File: config.mk
export PLATFORM = asap7
export DESIGN_NAME = lcd_hd44780_ctrl_flat
export DESIGN_NICKNAME = d
export VERILOG_FILES = /design/src/rtl/lcd_hd44780_ctrl_if.sv /design/src/rtl/lcd_hd44780_ctrl.sv /design/src/flat_wrapper.sv
export SDC_FILE = /design/constraint.sdc
export NUM_CORES = 1
export LEC_CHECK = 0
export ABC_AREA = 1
export BUFFER_PORTS_ARGS = -buffer_cell BUFx2_ASAP7_75t_R
export CORE_MARGIN = 3
export CORE_UTILIZATION = 30
export CORNER = TC
export CTS_BUF_LIST = BUFx2_ASAP7_75t_R
export DETAILED_ROUTE_END_ITERATION = 16
export GPL_ROUTABILITY_DRIVEN = 0
export GPL_TIMING_DRIVEN = 0
export MAX_ROUTING_LAYER = M5
export SYNTH_ARGS = -nofsm -noshare
export SYNTH_HDL_FRONTEND = slang
export SYNTH_SLANG_ARGS = --single-unit
File: constraint.sdc
# times in ps, capacitances in fF
create_clock -name clk -period 290 [get_ports clk]
set_input_delay 43.5 -clock clk [delete_from_list [all_inputs] [get_ports clk]]
set_output_delay 43.5 -clock clk [all_outputs]
set_load 2 [all_outputs]
File: src/rtl/lcd_hd44780_ctrl_if.sv
// Byte request channel from the display logic into the HD44780 controller.
// The master offers a command/data byte; the slave (controller) accepts it
// on a clock edge where in_valid and in_ready are both high.
interface lcd_hd44780_ctrl_if;
  logic       in_valid;
  logic       in_ready;
  logic       in_rs;
  logic [7:0] in_data;

  modport master (output in_valid, output in_rs, output in_data, input in_ready);
  modport slave  (input in_valid, input in_rs, input in_data, output in_ready);
endinterface

File: src/rtl/lcd_hd44780_ctrl.sv
// HD44780-compatible character LCD controller: self-initialising, write-only,
// fixed busy waits (the busy flag is never read), 4- or 8-bit bus.
// The LCD pins are registered from the FSM state, so they trail it by one
// cycle: data/rs appear one cycle after SETUP is entered and lcd_en is high
// for the EN_HIGH_CYC cycles following EN_HI entry + 1.
module lcd_hd44780_ctrl #(
  parameter int BUS_WIDTH      = 8,
  parameter int EN_HIGH_CYC    = 12,
  parameter int EN_LOW_CYC     = 25,
  parameter int CMD_WAIT_CYC   = 2000,
  parameter int CLR_WAIT_CYC   = 82000,
  parameter int WAKE_WAIT_CYC  = 205000,
  parameter int PWRUP_WAIT_CYC = 750000
) (
  input  logic                  clk,
  input  logic                  rst,
  lcd_hd44780_ctrl_if.slave     in_if,
  output logic                  init_done,
  output logic [BUS_WIDTH-1:0]  lcd_data,
  output logic                  lcd_rs,
  output logic                  lcd_rw,
  output logic                  lcd_en
);

  localparam int MAX_A    = (EN_HIGH_CYC > EN_LOW_CYC) ? EN_HIGH_CYC : EN_LOW_CYC;
  localparam int MAX_B    = (CMD_WAIT_CYC > CLR_WAIT_CYC) ? CMD_WAIT_CYC : CLR_WAIT_CYC;
  localparam int MAX_C    = (WAKE_WAIT_CYC > PWRUP_WAIT_CYC) ? WAKE_WAIT_CYC : PWRUP_WAIT_CYC;
  localparam int MAX_AB   = (MAX_A > MAX_B) ? MAX_A : MAX_B;
  localparam int MAX_WAIT = (MAX_AB > MAX_C) ? MAX_AB : MAX_C;
  localparam int CW       = $clog2(MAX_WAIT) + 1;

  localparam logic [CW-1:0] PWRUP_LAST  = CW'(PWRUP_WAIT_CYC - 1);
  localparam logic [CW-1:0] EN_HI_LOAD  = CW'(EN_HIGH_CYC - 1);
  localparam logic [CW-1:0] EN_LO_LOAD  = CW'(EN_LOW_CYC - 1);
  localparam logic [CW-1:0] CMD_LOAD    = CW'(CMD_WAIT_CYC - 1);
  localparam logic [CW-1:0] CLR_LOAD    = CW'(CLR_WAIT_CYC - 1);
  localparam logic [CW-1:0] WAKE_LOAD   = CW'(WAKE_WAIT_CYC - 1);
  // 8-bit init has 8 ROM entries, 4-bit has 9 (extra single 0x2 nibble)
  localparam logic [3:0]    LAST_IDX    = (BUS_WIDTH == 8) ? 4'd7 : 4'd8;

  typedef enum logic [2:0] {
    PWRUP, INIT_LOAD, SETUP, EN_HI, EN_LO, NIB2, WAIT, IDLE
  } state_t;

  state_t         state_q, state_d;
  logic [CW-1:0]  cnt_q, cnt_d;
  logic [7:0]     byte_q, byte_d;
  logic           rs_q, rs_d;
  logic           single_q, single_d;   // strobe only the high nibble (4-bit wake-up writes)
  logic           wake_q, wake_d;       // this write is an init wake-up: use the long wait
  logic           nib_q, nib_d;         // 0: high nibble on the bus, 1: low nibble
  logic [3:0]     idx_q, idx_d;
  logic           init_done_q, init_done_d;
  logic           lcd_en_q, lcd_rs_q;
  logic [BUS_WIDTH-1:0] lcd_data_q;
  logic [BUS_WIDTH-1:0] bus_val;
  logic [CW-1:0]  wait_load;

  // Init ROM; single-nibble 4-bit entries keep the nibble in bits 7:4
  function automatic logic [7:0] rom_byte(input logic [3:0] idx);
    logic [7:0] b;
    b = 8'h0C;
    if (BUS_WIDTH == 8) begin
      case (idx)
        4'd0, 4'd1, 4'd2: b = 8'h30;
        4'd3:             b = 8'h38;
        4'd4:             b = 8'h08;
        4'd5:             b = 8'h01;
        4'd6:             b = 8'h06;
        default:          b = 8'h0C;
      endcase
    end else begin
      case (idx)
        4'd0, 4'd1, 4'd2: b = 8'h30;
        4'd3:             b = 8'h20;
        4'd4:             b = 8'h28;
        4'd5:             b = 8'h08;
        4'd6:             b = 8'h01;
        4'd7:             b = 8'h06;
        default:          b = 8'h0C;
      endcase
    end
    return b;
  endfunction

  generate
    if (BUS_WIDTH == 8) begin : g_bus8
      assign bus_val = byte_q;
    end else if (BUS_WIDTH == 4) begin : g_bus4
      assign bus_val = nib_q ? byte_q[3:0] : byte_q[7:4];
    end else begin : g_bad_width
      $error("lcd_hd44780_ctrl: BUS_WIDTH must be 4 or 8");
    end
  endgenerate

  // Select the post-write wait: wake-up, Clear/Return Home, or normal
  always_comb begin
    wait_load = CMD_LOAD;
    if (wake_q)
      wait_load = WAKE_LOAD;
    else if (!rs_q && (byte_q[7:2] == 6'd0) && (byte_q != 8'd0))
      wait_load = CLR_LOAD;
  end

  // Next-state logic: power-up wait, init ROM walk, strobe sequencing, waits
  always_comb begin
    state_d     = state_q;
    cnt_d       = cnt_q;
    byte_d      = byte_q;
    rs_d        = rs_q;
    single_d    = single_q;
    wake_d      = wake_q;
    nib_d       = nib_q;
    idx_d       = idx_q;
    init_done_d = init_done_q;
    case (state_q)
      PWRUP: begin
        // counter starts cleared by reset, so this one counts up
        if (cnt_q == PWRUP_LAST) begin
          state_d = INIT_LOAD;
          cnt_d   = '0;
        end else begin
          cnt_d = cnt_q + CW'(1);
        end
      end
      INIT_LOAD: begin
        byte_d   = rom_byte(idx_q);
        rs_d     = 1'b0;
        single_d = (BUS_WIDTH == 4) && (idx_q < 4'd4);
        wake_d   = (idx_q < 4'd3);
        nib_d    = 1'b0;
        state_d  = SETUP;
        cnt_d    = CW'(1);
      end
      IDLE: begin
        if (in_if.in_valid) begin
          byte_d   = in_if.in_data;
          rs_d     = in_if.in_rs;
          single_d = 1'b0;
          wake_d   = 1'b0;
          nib_d    = 1'b0;
          state_d  = SETUP;
          cnt_d    = CW'(1);
        end
      end
      SETUP: begin
        if (cnt_q == '0) begin
          state_d = EN_HI;
          cnt_d   = EN_HI_LOAD;
        end else begin
          cnt_d = cnt_q - CW'(1);
        end
      end
      EN_HI: begin
        if (cnt_q == '0) begin
          state_d = EN_LO;
          cnt_d   = EN_LO_LOAD;
        end else begin
          cnt_d = cnt_q - CW'(1);
        end
      end
      EN_LO: begin
        if (cnt_q == '0) begin
          if ((BUS_WIDTH == 4) && !single_q && !nib_q) begin
            state_d = NIB2;
            nib_d   = 1'b1;
          end else begin
            state_d = WAIT;
            cnt_d   = wait_load;
          end
        end else begin
          cnt_d = cnt_q - CW'(1);
        end
      end
      NIB2: begin
        // NIB2 is the first of the two setup cycles for the low nibble
        state_d = SETUP;
        cnt_d   = '0;
      end
      WAIT: begin
        if (cnt_q == '0) begin
          if (!init_done_q) begin
            if (idx_q == LAST_IDX) begin
              state_d     = IDLE;
              init_done_d = 1'b1;
            end else begin
              idx_d   = idx_q + 4'd1;
              state_d = INIT_LOAD;
            end
          end else begin
            state_d = IDLE;
          end
        end else begin
          cnt_d = cnt_q - CW'(1);
        end
      end
      default: state_d = PWRUP;
    endcase
  end

  // State and datapath registers
  always_ff @(posedge clk or negedge rst) begin
    if (!rst) begin
      state_q     <= PWRUP;
      cnt_q       <= '0;
      byte_q      <= '0;
      rs_q        <= 1'b0;
      single_q    <= 1'b0;
      wake_q      <= 1'b0;
      nib_q       <= 1'b0;
      idx_q       <= '0;
      init_done_q <= 1'b0;
    end else begin
      state_q     <= state_d;
      cnt_q       <= cnt_d;
      byte_q      <= byte_d;
      rs_q        <= rs_d;
      single_q    <= single_d;
      wake_q      <= wake_d;
      nib_q       <= nib_d;
      idx_q       <= idx_d;
      init_done_q <= init_done_d;
    end
  end

  // LCD pin registers; rs/data only move during setup so they stay put around en
  always_ff @(posedge clk or negedge rst) begin
    if (!rst) begin
      lcd_en_q   <= 1'b0;
      lcd_rs_q   <= 1'b0;
      lcd_data_q <= '0;
    end else begin
      lcd_en_q <= (state_q == EN_HI);
      if ((state_q == SETUP) || (state_q == NIB2)) begin
        lcd_rs_q   <= rs_q;
        lcd_data_q <= bus_val;
      end
    end
  end

  assign in_if.in_ready = (state_q == IDLE);
  assign init_done      = init_done_q;
  assign lcd_en         = lcd_en_q;
  assign lcd_rs         = lcd_rs_q;
  assign lcd_data       = lcd_data_q;
  assign lcd_rw         = 1'b0;

endmodule

File: src/flat_wrapper.sv
// flat-port wrapper written by rule: the top's interface ports become plain ports
module lcd_hd44780_ctrl_flat 
#(
  parameter int BUS_WIDTH      = 8,
  parameter int EN_HIGH_CYC    = 12,
  parameter int EN_LOW_CYC     = 25,
  parameter int CMD_WAIT_CYC   = 2000,
  parameter int CLR_WAIT_CYC   = 82000,
  parameter int WAKE_WAIT_CYC  = 205000,
  parameter int PWRUP_WAIT_CYC = 750000
)
  (clk, rst, init_done, lcd_data, lcd_rs, lcd_rw, lcd_en, in_if_in_valid, in_if_in_rs, in_if_in_data, in_if_in_ready);
  lcd_hd44780_ctrl_if in_if_i ();
  input  logic clk;
  input  logic rst;
  output logic init_done;
  output logic [BUS_WIDTH-1:0] lcd_data;
  output logic lcd_rs;
  output logic lcd_rw;
  output logic lcd_en;
  input wire logic [$bits(in_if_i.in_valid)-1:0] in_if_in_valid;
  input wire logic [$bits(in_if_i.in_rs)-1:0] in_if_in_rs;
  input wire logic [$bits(in_if_i.in_data)-1:0] in_if_in_data;
  output wire logic [$bits(in_if_i.in_ready)-1:0] in_if_in_ready;
  assign in_if_i.in_valid = in_if_in_valid;
  assign in_if_i.in_rs = in_if_in_rs;
  assign in_if_i.in_data = in_if_in_data;
  assign in_if_in_ready = in_if_i.in_ready;
  lcd_hd44780_ctrl #(.BUS_WIDTH(BUS_WIDTH), .EN_HIGH_CYC(EN_HIGH_CYC), .EN_LOW_CYC(EN_LOW_CYC), .CMD_WAIT_CYC(CMD_WAIT_CYC), .CLR_WAIT_CYC(CLR_WAIT_CYC), .WAKE_WAIT_CYC(WAKE_WAIT_CYC), .PWRUP_WAIT_CYC(PWRUP_WAIT_CYC)) u_core (.clk(clk), .rst(rst), .in_if(in_if_i), .init_done(init_done), .lcd_data(lcd_data), .lcd_rs(lcd_rs), .lcd_rw(lcd_rw), .lcd_en(lcd_en));
endmodule
==> summary.md, run 1 <==
| Metric | Value |
|---|---|
| Status | `complete, but fails checks` |
| Failing checks | `setup timing` |
| Largest net degree at the start of global routing | `50` |
| Post-synth top cells | `78 x NOR2x1, 67 x INVx1, 50 x NAND2x1` |
| Final min period | `about 300 ps` |
| Final Max Slew Viols | `0` |
| Delay of the slowest critical-path stage | `between 70 and 80 ps` |
| Hpwl dp | `roughly 910 um` |
| RSZ-0062 raised after global routing | `true` |
| Crit path cell chain | `BUFx6f -> NAND2x2 -> NOR2x2 -> NAND2x2 -> BUFx6f -> NOR3x2 -> AOI21x1 -> BUFx6f -> INVx6 -> BUFx12f -> AOI21x1 -> AOI21x1` |
| Drt wl/cell | `around 1.8 um` |
| Seq cells post-synth | `49` |
| Syn Inst Count | `470` |
| Pwr dens | `19300 nW/um^2` |
| Simple-gate share of the synthesized area | `0.325` |
| ANT cells | `0` |
| Hold Crit Depth | `3` |
| Primary FF master, synth | `DFFASRHQNx1` |
| Max VDD drop | `about 4300 uV` |
| Detail Route Antenna Nets | `0` |
| FF-to-FF Start | `u_core.cnt_q[4]` |
| Worst Skew | `between 8 and 9 ps` |
| Top post-synthesis cells by area | `DFFASRHQNx1 32%, NOR2x1 12%, AOI21x1 7.6%, NAND2x1 7.5%, AO21x1 5.6%` |
| Vias in the first global route | `a little over 4000` |
| CP startpoint kind | `register` |
| Clk sinks | `just under 50` |
| Nets | `~630` |
| Core area | `approximately 190 um^2` |
| Syn-to-layout area delta | `26.8%` |
| Drt total wl | `1290 um` |
| Period utilization | `1.05` |
| Starting density of the core | `0.310` |
| Worst Tran Pin Value | `roughly 230 ps` |
| Drt pass-1 iters | `3` |
| Vias/cell | `6.09` |
| Max_cap viols | `0` |
| TNS Setup | `-253 ps` |
| Worst Path Required | `351 ps` |
| Post-synthesis adder-cell area fraction | `0` |
| DRC | `0` |
| Largest family of logic cells by synthesized area | `simple AND/OR/NAND/NOR gates` |
| Post-synth ARST share | `1.00` |
| Cell variety after synth | `34` |
| Inserted Clock Buffers | `5` |
| Share of cells above drive strength 1 | `0.328` |
| Routed vias | `~4400` |
| Root buffer cell | `BUFx2` |
| Area share of the largest cell type after synthesis | `0.321` |
| Grt total ovfl | `0` |
| Sequential-to-total area share from yosys stat | `0.321` |
| Clock slew at reported path FFs | `54 ps` |
| HP Class | `in -> reg` |
| Hold_sp | `in_if_in_data[7]` |
| Row count | `50` |
| CP max FO | `8` |
| Depth of the most critical reg-to-reg path | `12` |
| Final hold vios | `0` |
| Critical Path AT | `around 370 ps` |
| Final setup fails | `24` |
| I/O pin cnt | `25` |
| First-pass GRT wire length | `2000 um` |
| CP max stage cell | `DFFASRHQNx1` |
| F_max | `3.29 GHz` |
| Final Worst Setup Slack | `-14.3 ps` |
| Worst skew pair latency | `64 ps` |
| Synth warn | `1` |
| Post-Syn Area | `about 58 um^2` |
| Die footprint | `approximately 400 um^2` |
| Critical path type | `reg -> reg` |
| Critical path capture point type | `register` |
| Htree depth | `2` |
| Compound-Gate Fraction of Synth Area | `0.229` |
| Count leader, synth | `NOR2x1` |
| Setup slack, reg-to-reg | `-14 ps` |
| Leakage | `about 65 nW` |
| Avg Cell Area, Syn | `about 0.12 um^2` |
| Worst Hold End | `u_core.bus_val[7]` |
| DR iter-0 viols | `between 50 and 60` |
| Die X-Extent | `19.9 um` |
| Critical R2R Capture | `u_core.cnt_q[20]` |
| Synth area leader | `DFFASRHQNx1` |
| GRT Util Overall | `0.0505` |
| CTS tree | `built` |
| Max_slew headroom | `0.292` |
| Xor/xnor share of the synthesized area | `0.0443` |
| PortBufs | `23` |
| Power Total | `0.00142 W` |
| Die Y | `around 20 um` |
| Max clock buf depth | `2` |
[worst max-delay path by stage]
stage | start | end | slack (ps) | depth (start not counted)
5_1_grt | u_core.cnt_q[6] | u_core.cnt_q[12] | -25 | 11
4_1_cts | u_core.cnt_q[11] | u_core.cnt_q[4] | -16 | 9
3_5_place_dp | u_core.cnt_q[3] | u_core.cnt_q[14] | -90 | 9
2_1_floorplan | u_core.cnt_q[3] | u_core.cnt_q[14] | -45 | 9
6_report | u_core.cnt_q[4] | u_core.cnt_q[20] | -14 | 12
3_3_place_gp | u_core.cnt_q[3] | u_core.cnt_q[14] | -85 | 9
[cell usage in the layout, fill, tap and decap left out, drive strengths merged]
master,instances
BUF,112
NOR2,81
INV,71
NAND2,57
DFFASRHQN,49
TIEHI,49
AOI21,38
AO21,37
OAI21,26
AND2,17
XOR2,15
OA21,13
AND3,13
NOR3,8
OR3,7
NAND3,7
AO22,3
AOI22,2
AND4,2
AOI211,1
OR4,1
OR2,1
OA211,1
XNOR2,1
AO32,1
OAI22,1
TIELO,1
[timing repair]
action,in CTS,in global routing
resized for setup,37,16
hold buffers,6,0
endpoints found under the hold margin,6,0
endpoints found under the setup margin,43,33
pin swaps,36,22
setup buffers,48,9
cloned,2,2
[worst max-delay path, delay by kind of cell (launching register included)]
family / cells / cell delay [ps]
buffers and inverters: 5 / 111
DFF: 1 / 71
AOI/OAI and AO/OA: 3 / 44
and+or+nand+nor: 4 / 64
[per-stage QoR]
stage | hold WS, ps | util | cell area, um^2 | setup WS, ps | std cells
3_3_place_gp | 59.3 | 0.349 | 65.1 | -85.3 | 641
3_5_place_dp | 61.7 | 0.349 | 65.1 | -89.8 | 641
4_1_cts | 7.27 | 0.386 | 72.1 | -15.6 | 705
5_1_grt | 4.88 | 0.394 | 73.5 | -24.8 | 715
6_report | 10.8 | 0.394 | 73.5 | -14.3 | 715
2_1_floorplan | 22.3 | - | 60.5 | -45.3 | 518
[sequential cells by signal, summed over array words and instances, names as in the netlist, 3 cells and up]
signal and count:
u_core.cnt_q 21, u_core.bus_val 8, u_core.lcd_data 8, u_core.idx_q 4, u_core.state_q 3
[power breakdown]
part	total [W]	leakage (nW)	switching (W)	internal (W)
sequential	0.000295	7.54	0.0000473	0.000248
combinational	0.00103	56.4	0.000578	0.000450
clock	0.0000974	0.648	0.0000744	0.0000230
[area by class of cell]
class | count | area [um^2]
Buffer | 17 | 2.29
Tap cell | 100 | 2.92
Tie cell | 50 | 2.19
Clock buffer | 5 | 0.365
Clock inverter | 3 | 0.262
Inverter | 68 | 3.27
Timing Repair Buffer | 90 | 8.02
Multi-Input combinational cell | 333 | 35.6
Sequential cell | 49 | 18.6
Fill cell | 890 | 113
[metal layers]
layer  routed length, um  vias to the layer above  track usage
M5                    36                        0      0.00983
M3                   682                      157       0.0849
M2                   496                     2438       0.0843
M4                    70                       30      0.00713
M7                     0                        -            -
M6                     0                        0            -
M1                     -                     1732            -
[logic make-up (layout without fill, tap and decap cells)]
kind of cell | Yosys count | after routing
simple gates | 194 | 194
compound gates | 123 | 123
buf+inv | 86 | 183
flops | 49 | 49
xor+xnor | 16 | 16
other cells | 2 | 50
(Power assumes the default switching activity.)
==> inputs of run 2 (changes only) <==
--- a/config.mk
+++ b/config.mk
@@ -15,6 +15,7 @@
 export GPL_ROUTABILITY_DRIVEN = 0
 export GPL_TIMING_DRIVEN = 0
 export MAX_ROUTING_LAYER = M5
+export REMOVE_ABC_BUFFERS = 1
 export SYNTH_ARGS = -nofsm -noshare
 export SYNTH_HDL_FRONTEND = slang
 export SYNTH_SLANG_ARGS = --single-unit
==> summary.md, run 2 (synthesis gave the netlist of run 1 again) <==
| Metric | Value |
|---|---|
| Crit-path leading delay family | `buffers and inverters` |
| Max_slew headroom | `0.273` |
| Row count | `50` |
| Core area | `187 um^2` |
| M4 wire len | `approximately 57 um` |
| FILL cells | `just over 900` |
| Reg power frac | `0.217` |
| Critical path type | `reg -> reg` |
| Hold_sp | `in_if_in_data[3]` |
| Max clock buf depth | `2` |
| Status | `complete, but fails checks` |
| Worst Path Required | `approximately 350 ps` |
| Placed Instance Area | `around 63 um^2` |
| PortBufs | `23` |
| Vias in the first global route | `~4200` |
| Routed vias | `4369` |
| Clock slew at reported path FFs | `slightly below 50 ps` |
| Root buffer cell | `BUFx2` |
| Syn-to-layout area delta | `25.9%` |
| Die Y | `slightly below 20 um` |
| Final Worst Setup Slack | `-22.8 ps` |
| Drt wl/cell | `approximately 1.8 um` |
| Setup slack, reg-to-reg | `-23 ps` |
| Die X-Extent | `between 15 and 20 um` |
| Starting density of the core | `0.310` |
| Drt pass-1 iters | `4` |
| Hold Crit Depth | `4` |
| Max reg flops | `21` |
| Final min period | `approximately 310 ps` |
| CP max stage cell | `DFFASRHQNx1` |
| Inserted Clock Buffers | `5` |
| GRT Util Overall | `0.0522` |
| ANT cells | `0` |
| FF-to-FF Start | `u_core.cnt_q[2]` |
| Share of cells above drive strength 1 | `0.326` |
| Worst skew pair latency | `between 60 and 70 ps` |
| Htree depth | `2` |
| Final Max Slew Viols | `0` |
| TNS Setup | `-435 ps` |
| CP startpoint kind | `register` |
| HP Class | `in -> reg` |
| Worst Hold End | `u_core.bus_val[3]` |
| CP max FO | `9` |
| Final hold vios | `0` |
| Critical path capture point type | `register` |
| I/O pin cnt | `25` |
| Final setup fails | `25` |
| Pwr dens | `just under 20000 nW/um^2` |
| Power share of the combinational group | `0.716` |
| Crit path buffers/inverters | `4` |
| Failing checks | `setup timing` |
| Worst Skew | `between 8 and 9 ps` |
| CTS tree | `built` |
| RSZ-0062 raised after global routing | `true` |
| M3 Wirelength | `~700 um` |
| Net switching fraction of the power | `0.490` |
| Critical Path AT | `between 300 and 400 ps` |
| Hpwl dp | `roughly 880 um` |
| Worst Tran Pin Value | `233 ps` |
| NetSw | `just under 0.0007 W` |
| DRC | `0` |
| Grt total ovfl | `0` |
| Vias/cell | `approximately 6.1` |
| Crit path cell chain | `NAND2x1 -> NOR2x2 -> NAND2x2 -> BUFx6f -> NOR3x2 -> AOI21x1 -> BUFx6f -> INVx6 -> BUFx6f -> AOI21x1 -> AOI21x1` |
| Detail Route Antenna Nets | `0` |
| Most common cell after layout, fill and taps aside | `NOR2x1` |
| Most flops, register | `u_core.cnt_q` |
| Final instance area | `72.9 um^2` |
| Max_cap viols | `0` |
| DRT M2 WL | `a little under 500 um` |
| DR iter-0 viols | `76` |
| Depth of the most critical reg-to-reg path | `11` |
| Max VDD drop | `about 4600 uV` |
| Leakage | `approximately 63 nW` |
| Most frequent cells in the layout | `74 x NOR2x1, 66 x BUFx3, 57 x INVx1, 49 x DFFASRHQNx1, 49 x TIEHIx1` |
| Critical R2R Capture | `u_core.cnt_q[19]` |
| Die footprint | `between 300 and 400 um^2` |
| Clock group share of total power | `0.067` |
| Clk sinks | `49` |
| Largest net degree at the start of global routing | `50` |
| Drt total wl | `about 1300 um` |
| Nets | `around 630` |
| First-pass GRT wire length | `approximately 2100 um` |
| Power Internal | `between 0.0007 and 0.0008 W` |
| Delay of the slowest critical-path stage | `approximately 76 ps` |
| F_max | `3.20 GHz` |
| Period utilization | `1.08` |
[run 2: how the worst max path moves through the flow]
stage	from	endpoint	slack [ps]	depth (start not counted)
global route	u_core.cnt_q[4]	u_core.cnt_q[11]	-33	10
detailed placement	u_core.cnt_q[0]	u_core.cnt_q[20]	-132	9
floorplan	u_core.cnt_q[3]	u_core.cnt_q[6]	-145	8
finish	u_core.cnt_q[2]	u_core.cnt_q[19]	-23	11
CTS	u_core.cnt_q[4]	u_core.cnt_q[10]	-18	10
global placement	u_core.cnt_q[3]	u_core.cnt_q[6]	-212	8
[run 2: power by group through the flow]
stage | sequential [W] | combinational (W) | clock (W)
2_1_floorplan | 0.000332 | 0.000676 | 0
3_3_place_gp | 0.000342 | 0.000762 | 0
3_5_place_dp | 0.000344 | 0.000771 | 0
4_1_cts | 0.000306 | 0.000988 | 0.0000988
5_1_grt | 0.000311 | 0.00107 | 0.000105
6_report | 0.000308 | 0.00102 | 0.0000950
[run 2: cell type report]
class                           instances  area, um^2  area share
Multi-Input combinational cell        333        35.3       0.484
Sequential cell                        49        18.6       0.255
Timing Repair Buffer                  109        10.1       0.138
Inverter                               68        3.24      0.0444
Tap cell                              100        2.92      0.0400
Tie cell                               50        2.19      0.0300
Clock buffer                            5       0.365     0.00500
Clock inverter                          3       0.262     0.00360
[run 2: repair_timing]
| action | CTS | global route |
|---|---|---|
| setup buffers | 71 | 6 |
| gates cloned | 2 | 0 |
| pin swaps | 26 | 6 |
| hold endpoints to repair | 6 | 0 |
| gates resized for setup | 25 | 14 |
| hold buffers | 6 | 0 |
| setup endpoints to repair | 45 | 34 |
[run 2: stage by stage]
step / hold WS [ps] / power [W] / std cells / worst slack (ps) / utilization
3_3_place_gp: 59.3 / 0.00110 / 623 / -212 / 0.338
4_1_cts: 6.48 / 0.00139 / 712 / -17.8 / 0.386
3_5_place_dp: 60.1 / 0.00112 / 625 / -132 / 0.340
6_report: 11.4 / 0.00142 / 717 / -22.8 / 0.391
5_1_grt: 5.34 / 0.00148 / 717 / -33.2 / 0.391
2_1_floorplan: 22.3 / 0.00101 / 500 / -145 / -
[run 2: routing by layer]
metal / GRT usage / share of wire / vias to the layer above
M2: 0.0851 / 0.37 / 2450
M1: - / - / 1736
M6: - / 0 / 0
M4: 0.00673 / 0.044 / 37
M7: - / 0 / -
M3: 0.0891 / 0.55 / 146
M5: 0.0109 / 0.035 / 0
[run 2: worst register-to-register path, delay by kind of cell (launching register included)]
family / cells / stage delay, ps
AOI/OAI and AO/OA: 3 / 54
DFF: 1 / 76
and+or+nand+nor: 4 / 87
buffers and inverters: 4 / 90
==> inputs of run 3 (changes only) <==
--- a/config.mk
+++ b/config.mk
@@ -8,7 +8,7 @@
 export ABC_AREA = 1
 export BUFFER_PORTS_ARGS = -buffer_cell BUFx2_ASAP7_75t_R
 export CORE_MARGIN = 3
-export CORE_UTILIZATION = 30
+export CORE_UTILIZATION = 40
 export CORNER = TC
 export CTS_BUF_LIST = BUFx2_ASAP7_75t_R
 export DETAILED_ROUTE_END_ITERATION = 16
==> summary.md, run 3 (synthesis gave the netlist of run 1 again) <==
| Metric | Value |
|---|---|
| I/O pin cnt | `25` |
| Crit path cell chain | `NAND2x1 -> NOR2x2 -> NAND2x2 -> NOR2x2 -> NAND2x2 -> AOI21x1 -> BUFx6f -> AO21x1 -> AOI21x1` |
| Crit-path leading delay family | `simple AND/OR/NAND/NOR gates` |
| Most flops, register | `u_core.cnt_q` |
| First-pass GRT wire length | `just under 2000 um` |
| F_max | `approximately 3.2 GHz` |
| Final min period | `~310 ps` |
| Clock group share of total power | `0.066` |
| CTS tree | `built` |
| Detail Route Antenna Nets | `0` |
| Worst skew pair latency | `just over 60 ps` |
| Die footprint | `~330 um^2` |
| ANT cells | `0` |
| Power share of the combinational group | `0.719` |
| HP Class | `in -> reg` |
| Period utilization | `1.09` |
| Largest net degree at the start of global routing | `50` |
| Final setup fails | `25` |
| Clk sinks | `~50` |
| PortBufs | `23` |
| Final Max Slew Viols | `0` |
| Vias/cell | `6.20` |
| Worst Path Required | `334 ps` |
| CP startpoint kind | `register` |
| Root buffer cell | `BUFx2` |
| TNS Setup | `-322 ps` |
| Die X-Extent | `~18 um` |
| Die Y | `18.0 um` |
| WP depth | `9` |
| Vias in the first global route | `4075` |
| Nets | `about 620` |
| FF-to-FF Start | `u_core.cnt_q[2]` |
| Share of cells above drive strength 1 | `0.322` |
| Leakage | `approximately 62 nW` |
| Inserted Clock Buffers | `5` |
| Hold_sp | `in_if_in_data[6]` |
| Hpwl dp | `875 um` |
| Critical Path AT | `about 360 ps` |
| Max_slew headroom | `0.270` |
| Setup slack, reg-to-reg | `-25 ps` |
| Most frequent cells in the layout | `72 x NOR2x1, 61 x BUFx3, 59 x INVx1, 49 x DFFASRHQNx1, 49 x TIEHIx1` |
| CP max FO | `7` |
| Routed vias | `about 4300` |
| NetSw | `0.000687 W` |
| DRC | `0` |
| DR iter-0 viols | `46` |
| Pwr dens | `roughly 20000 nW/um^2` |
| Drt wl/cell | `between 1.5 and 2 um` |
| Grt total ovfl | `0` |
| Core area | `approximately 140 um^2` |
| Max VDD drop | `5380 uV` |
| CP max stage cell | `DFFASRHQNx1` |
| Final hold vios | `0` |
| FILL cells | `749` |
| Reg power frac | `0.215` |
| Worst Skew | `between 6 and 7 ps` |
| Status | `complete, but fails checks` |
| Max_cap viols | `0` |
| Htree depth | `2` |
| Starting density of the core | `0.416` |
| Hold Crit Depth | `3` |
| Drt total wl | `between 1000 and 1500 um` |
| Power Internal | `around 0.00073 W` |
| Delay of the slowest critical-path stage | `~81 ps` |
| Drt pass-1 iters | `4` |
| Depth of the most critical reg-to-reg path | `9` |
| Worst Hold End | `u_core.bus_val[6]` |
| GRT Util Overall | `0.0607` |
| Row count | `between 40 and 50` |
| Critical R2R Capture | `u_core.cnt_q[10]` |
| Failing checks | `setup timing` |
| Worst Tran Pin Value | `234 ps` |
| Crit path buffers/inverters | `1` |
| Critical path capture point type | `register` |
| Most common cell after layout, fill and taps aside | `NOR2x1` |
| Fin util | `0.520` |
| Final Worst Setup Slack | `-24.8 ps` |
| RSZ-0062 raised after global routing | `true` |
| Max reg flops | `21` |
| Max clock buf depth | `2` |
| Syn-to-layout area delta | `25.0%` |
| Critical path type | `reg -> reg` |
| Net switching fraction of the power | `0.484` |
| Clock slew at reported path FFs | `around 47 ps` |
## run 3: layout make-up
type / count / area (um^2) / area share
Clock buffer: 6 / 0.437 / 0.00604
Clock inverter: 2 / 0.175 / 0.00242
Inverter: 68 / 3.19 / 0.0441
Multi-Input combinational cell: 333 / 35.5 / 0.490
Sequential cell: 49 / 18.6 / 0.257
Tap cell: 86 / 2.51 / 0.0346
Tie cell: 50 / 2.19 / 0.0302
Timing Repair Buffer: 104 / 9.83 / 0.136
## run 3: worst max path at each step
stage                         start          endpoint
finish              u_core.cnt_q[2]  u_core.cnt_q[10]
global route        u_core.cnt_q[2]  u_core.cnt_q[10]
CTS                 u_core.cnt_q[2]  u_core.cnt_q[15]
detailed placement  u_core.cnt_q[3]  u_core.cnt_q[19]
global placement    u_core.cnt_q[3]   u_core.cnt_q[6]
floorplan           u_core.cnt_q[3]   u_core.cnt_q[6]
## run 3: metrics by stage
step | power [W] | hold WS [ps] | instances | area, um^2 | setup slack (ps)
5_1_grt | 0.00148 | 6.39 | 698 | 72.4 | -35.0
3_5_place_dp | 0.00111 | 60.2 | 611 | 63.0 | -130
4_1_cts | 0.00138 | 7.82 | 684 | 70.5 | -21.8
2_1_floorplan | 0.00101 | 22.3 | 500 | 58.4 | -145
3_3_place_gp | 0.00111 | 59.9 | 609 | 62.6 | -212
6_report | 0.00142 | 12.1 | 698 | 72.4 | -24.8
## run 3: what timing repair did
item,in CTS,in global routing
hold endpoints to repair,6,0
setup buffers,58,13
cloned,1,1
pin swaps,30,16
gates resized for setup,19,18
hold buffers,6,0
setup endpoints to repair,45,34
## run 3: power groups by stage
| stage | clock, W | combinational [W] | sequential, W |
|---|---|---|---|
| 2_1_floorplan | 0 | 0.000676 | 0.000332 |
| 3_3_place_gp | 0 | 0.000763 | 0.000343 |
| 3_5_place_dp | 0 | 0.000769 | 0.000344 |
| 4_1_cts | 0.0000977 | 0.000970 | 0.000307 |
| 5_1_grt | 0.000102 | 0.00107 | 0.000310 |
| 6_report | 0.0000936 | 0.00102 | 0.000306 |
## run 3: worst min-delay path, cell delays in order
cell and delay [ps]:
BUFx2 15, BUFx2 17, AO22x1 20
## run 3: routing by layer
layer	routed length [um]	vias up	share of wire	track usage
M1	-	1725	-	-
M2	493	2429	0.39	0.102
M3	659	138	0.53	0.0992
M4	62	37	0.050	0.0120
M5	36	0	0.029	0.0112
M6	0	0	0	-
M7	0	-	0	-
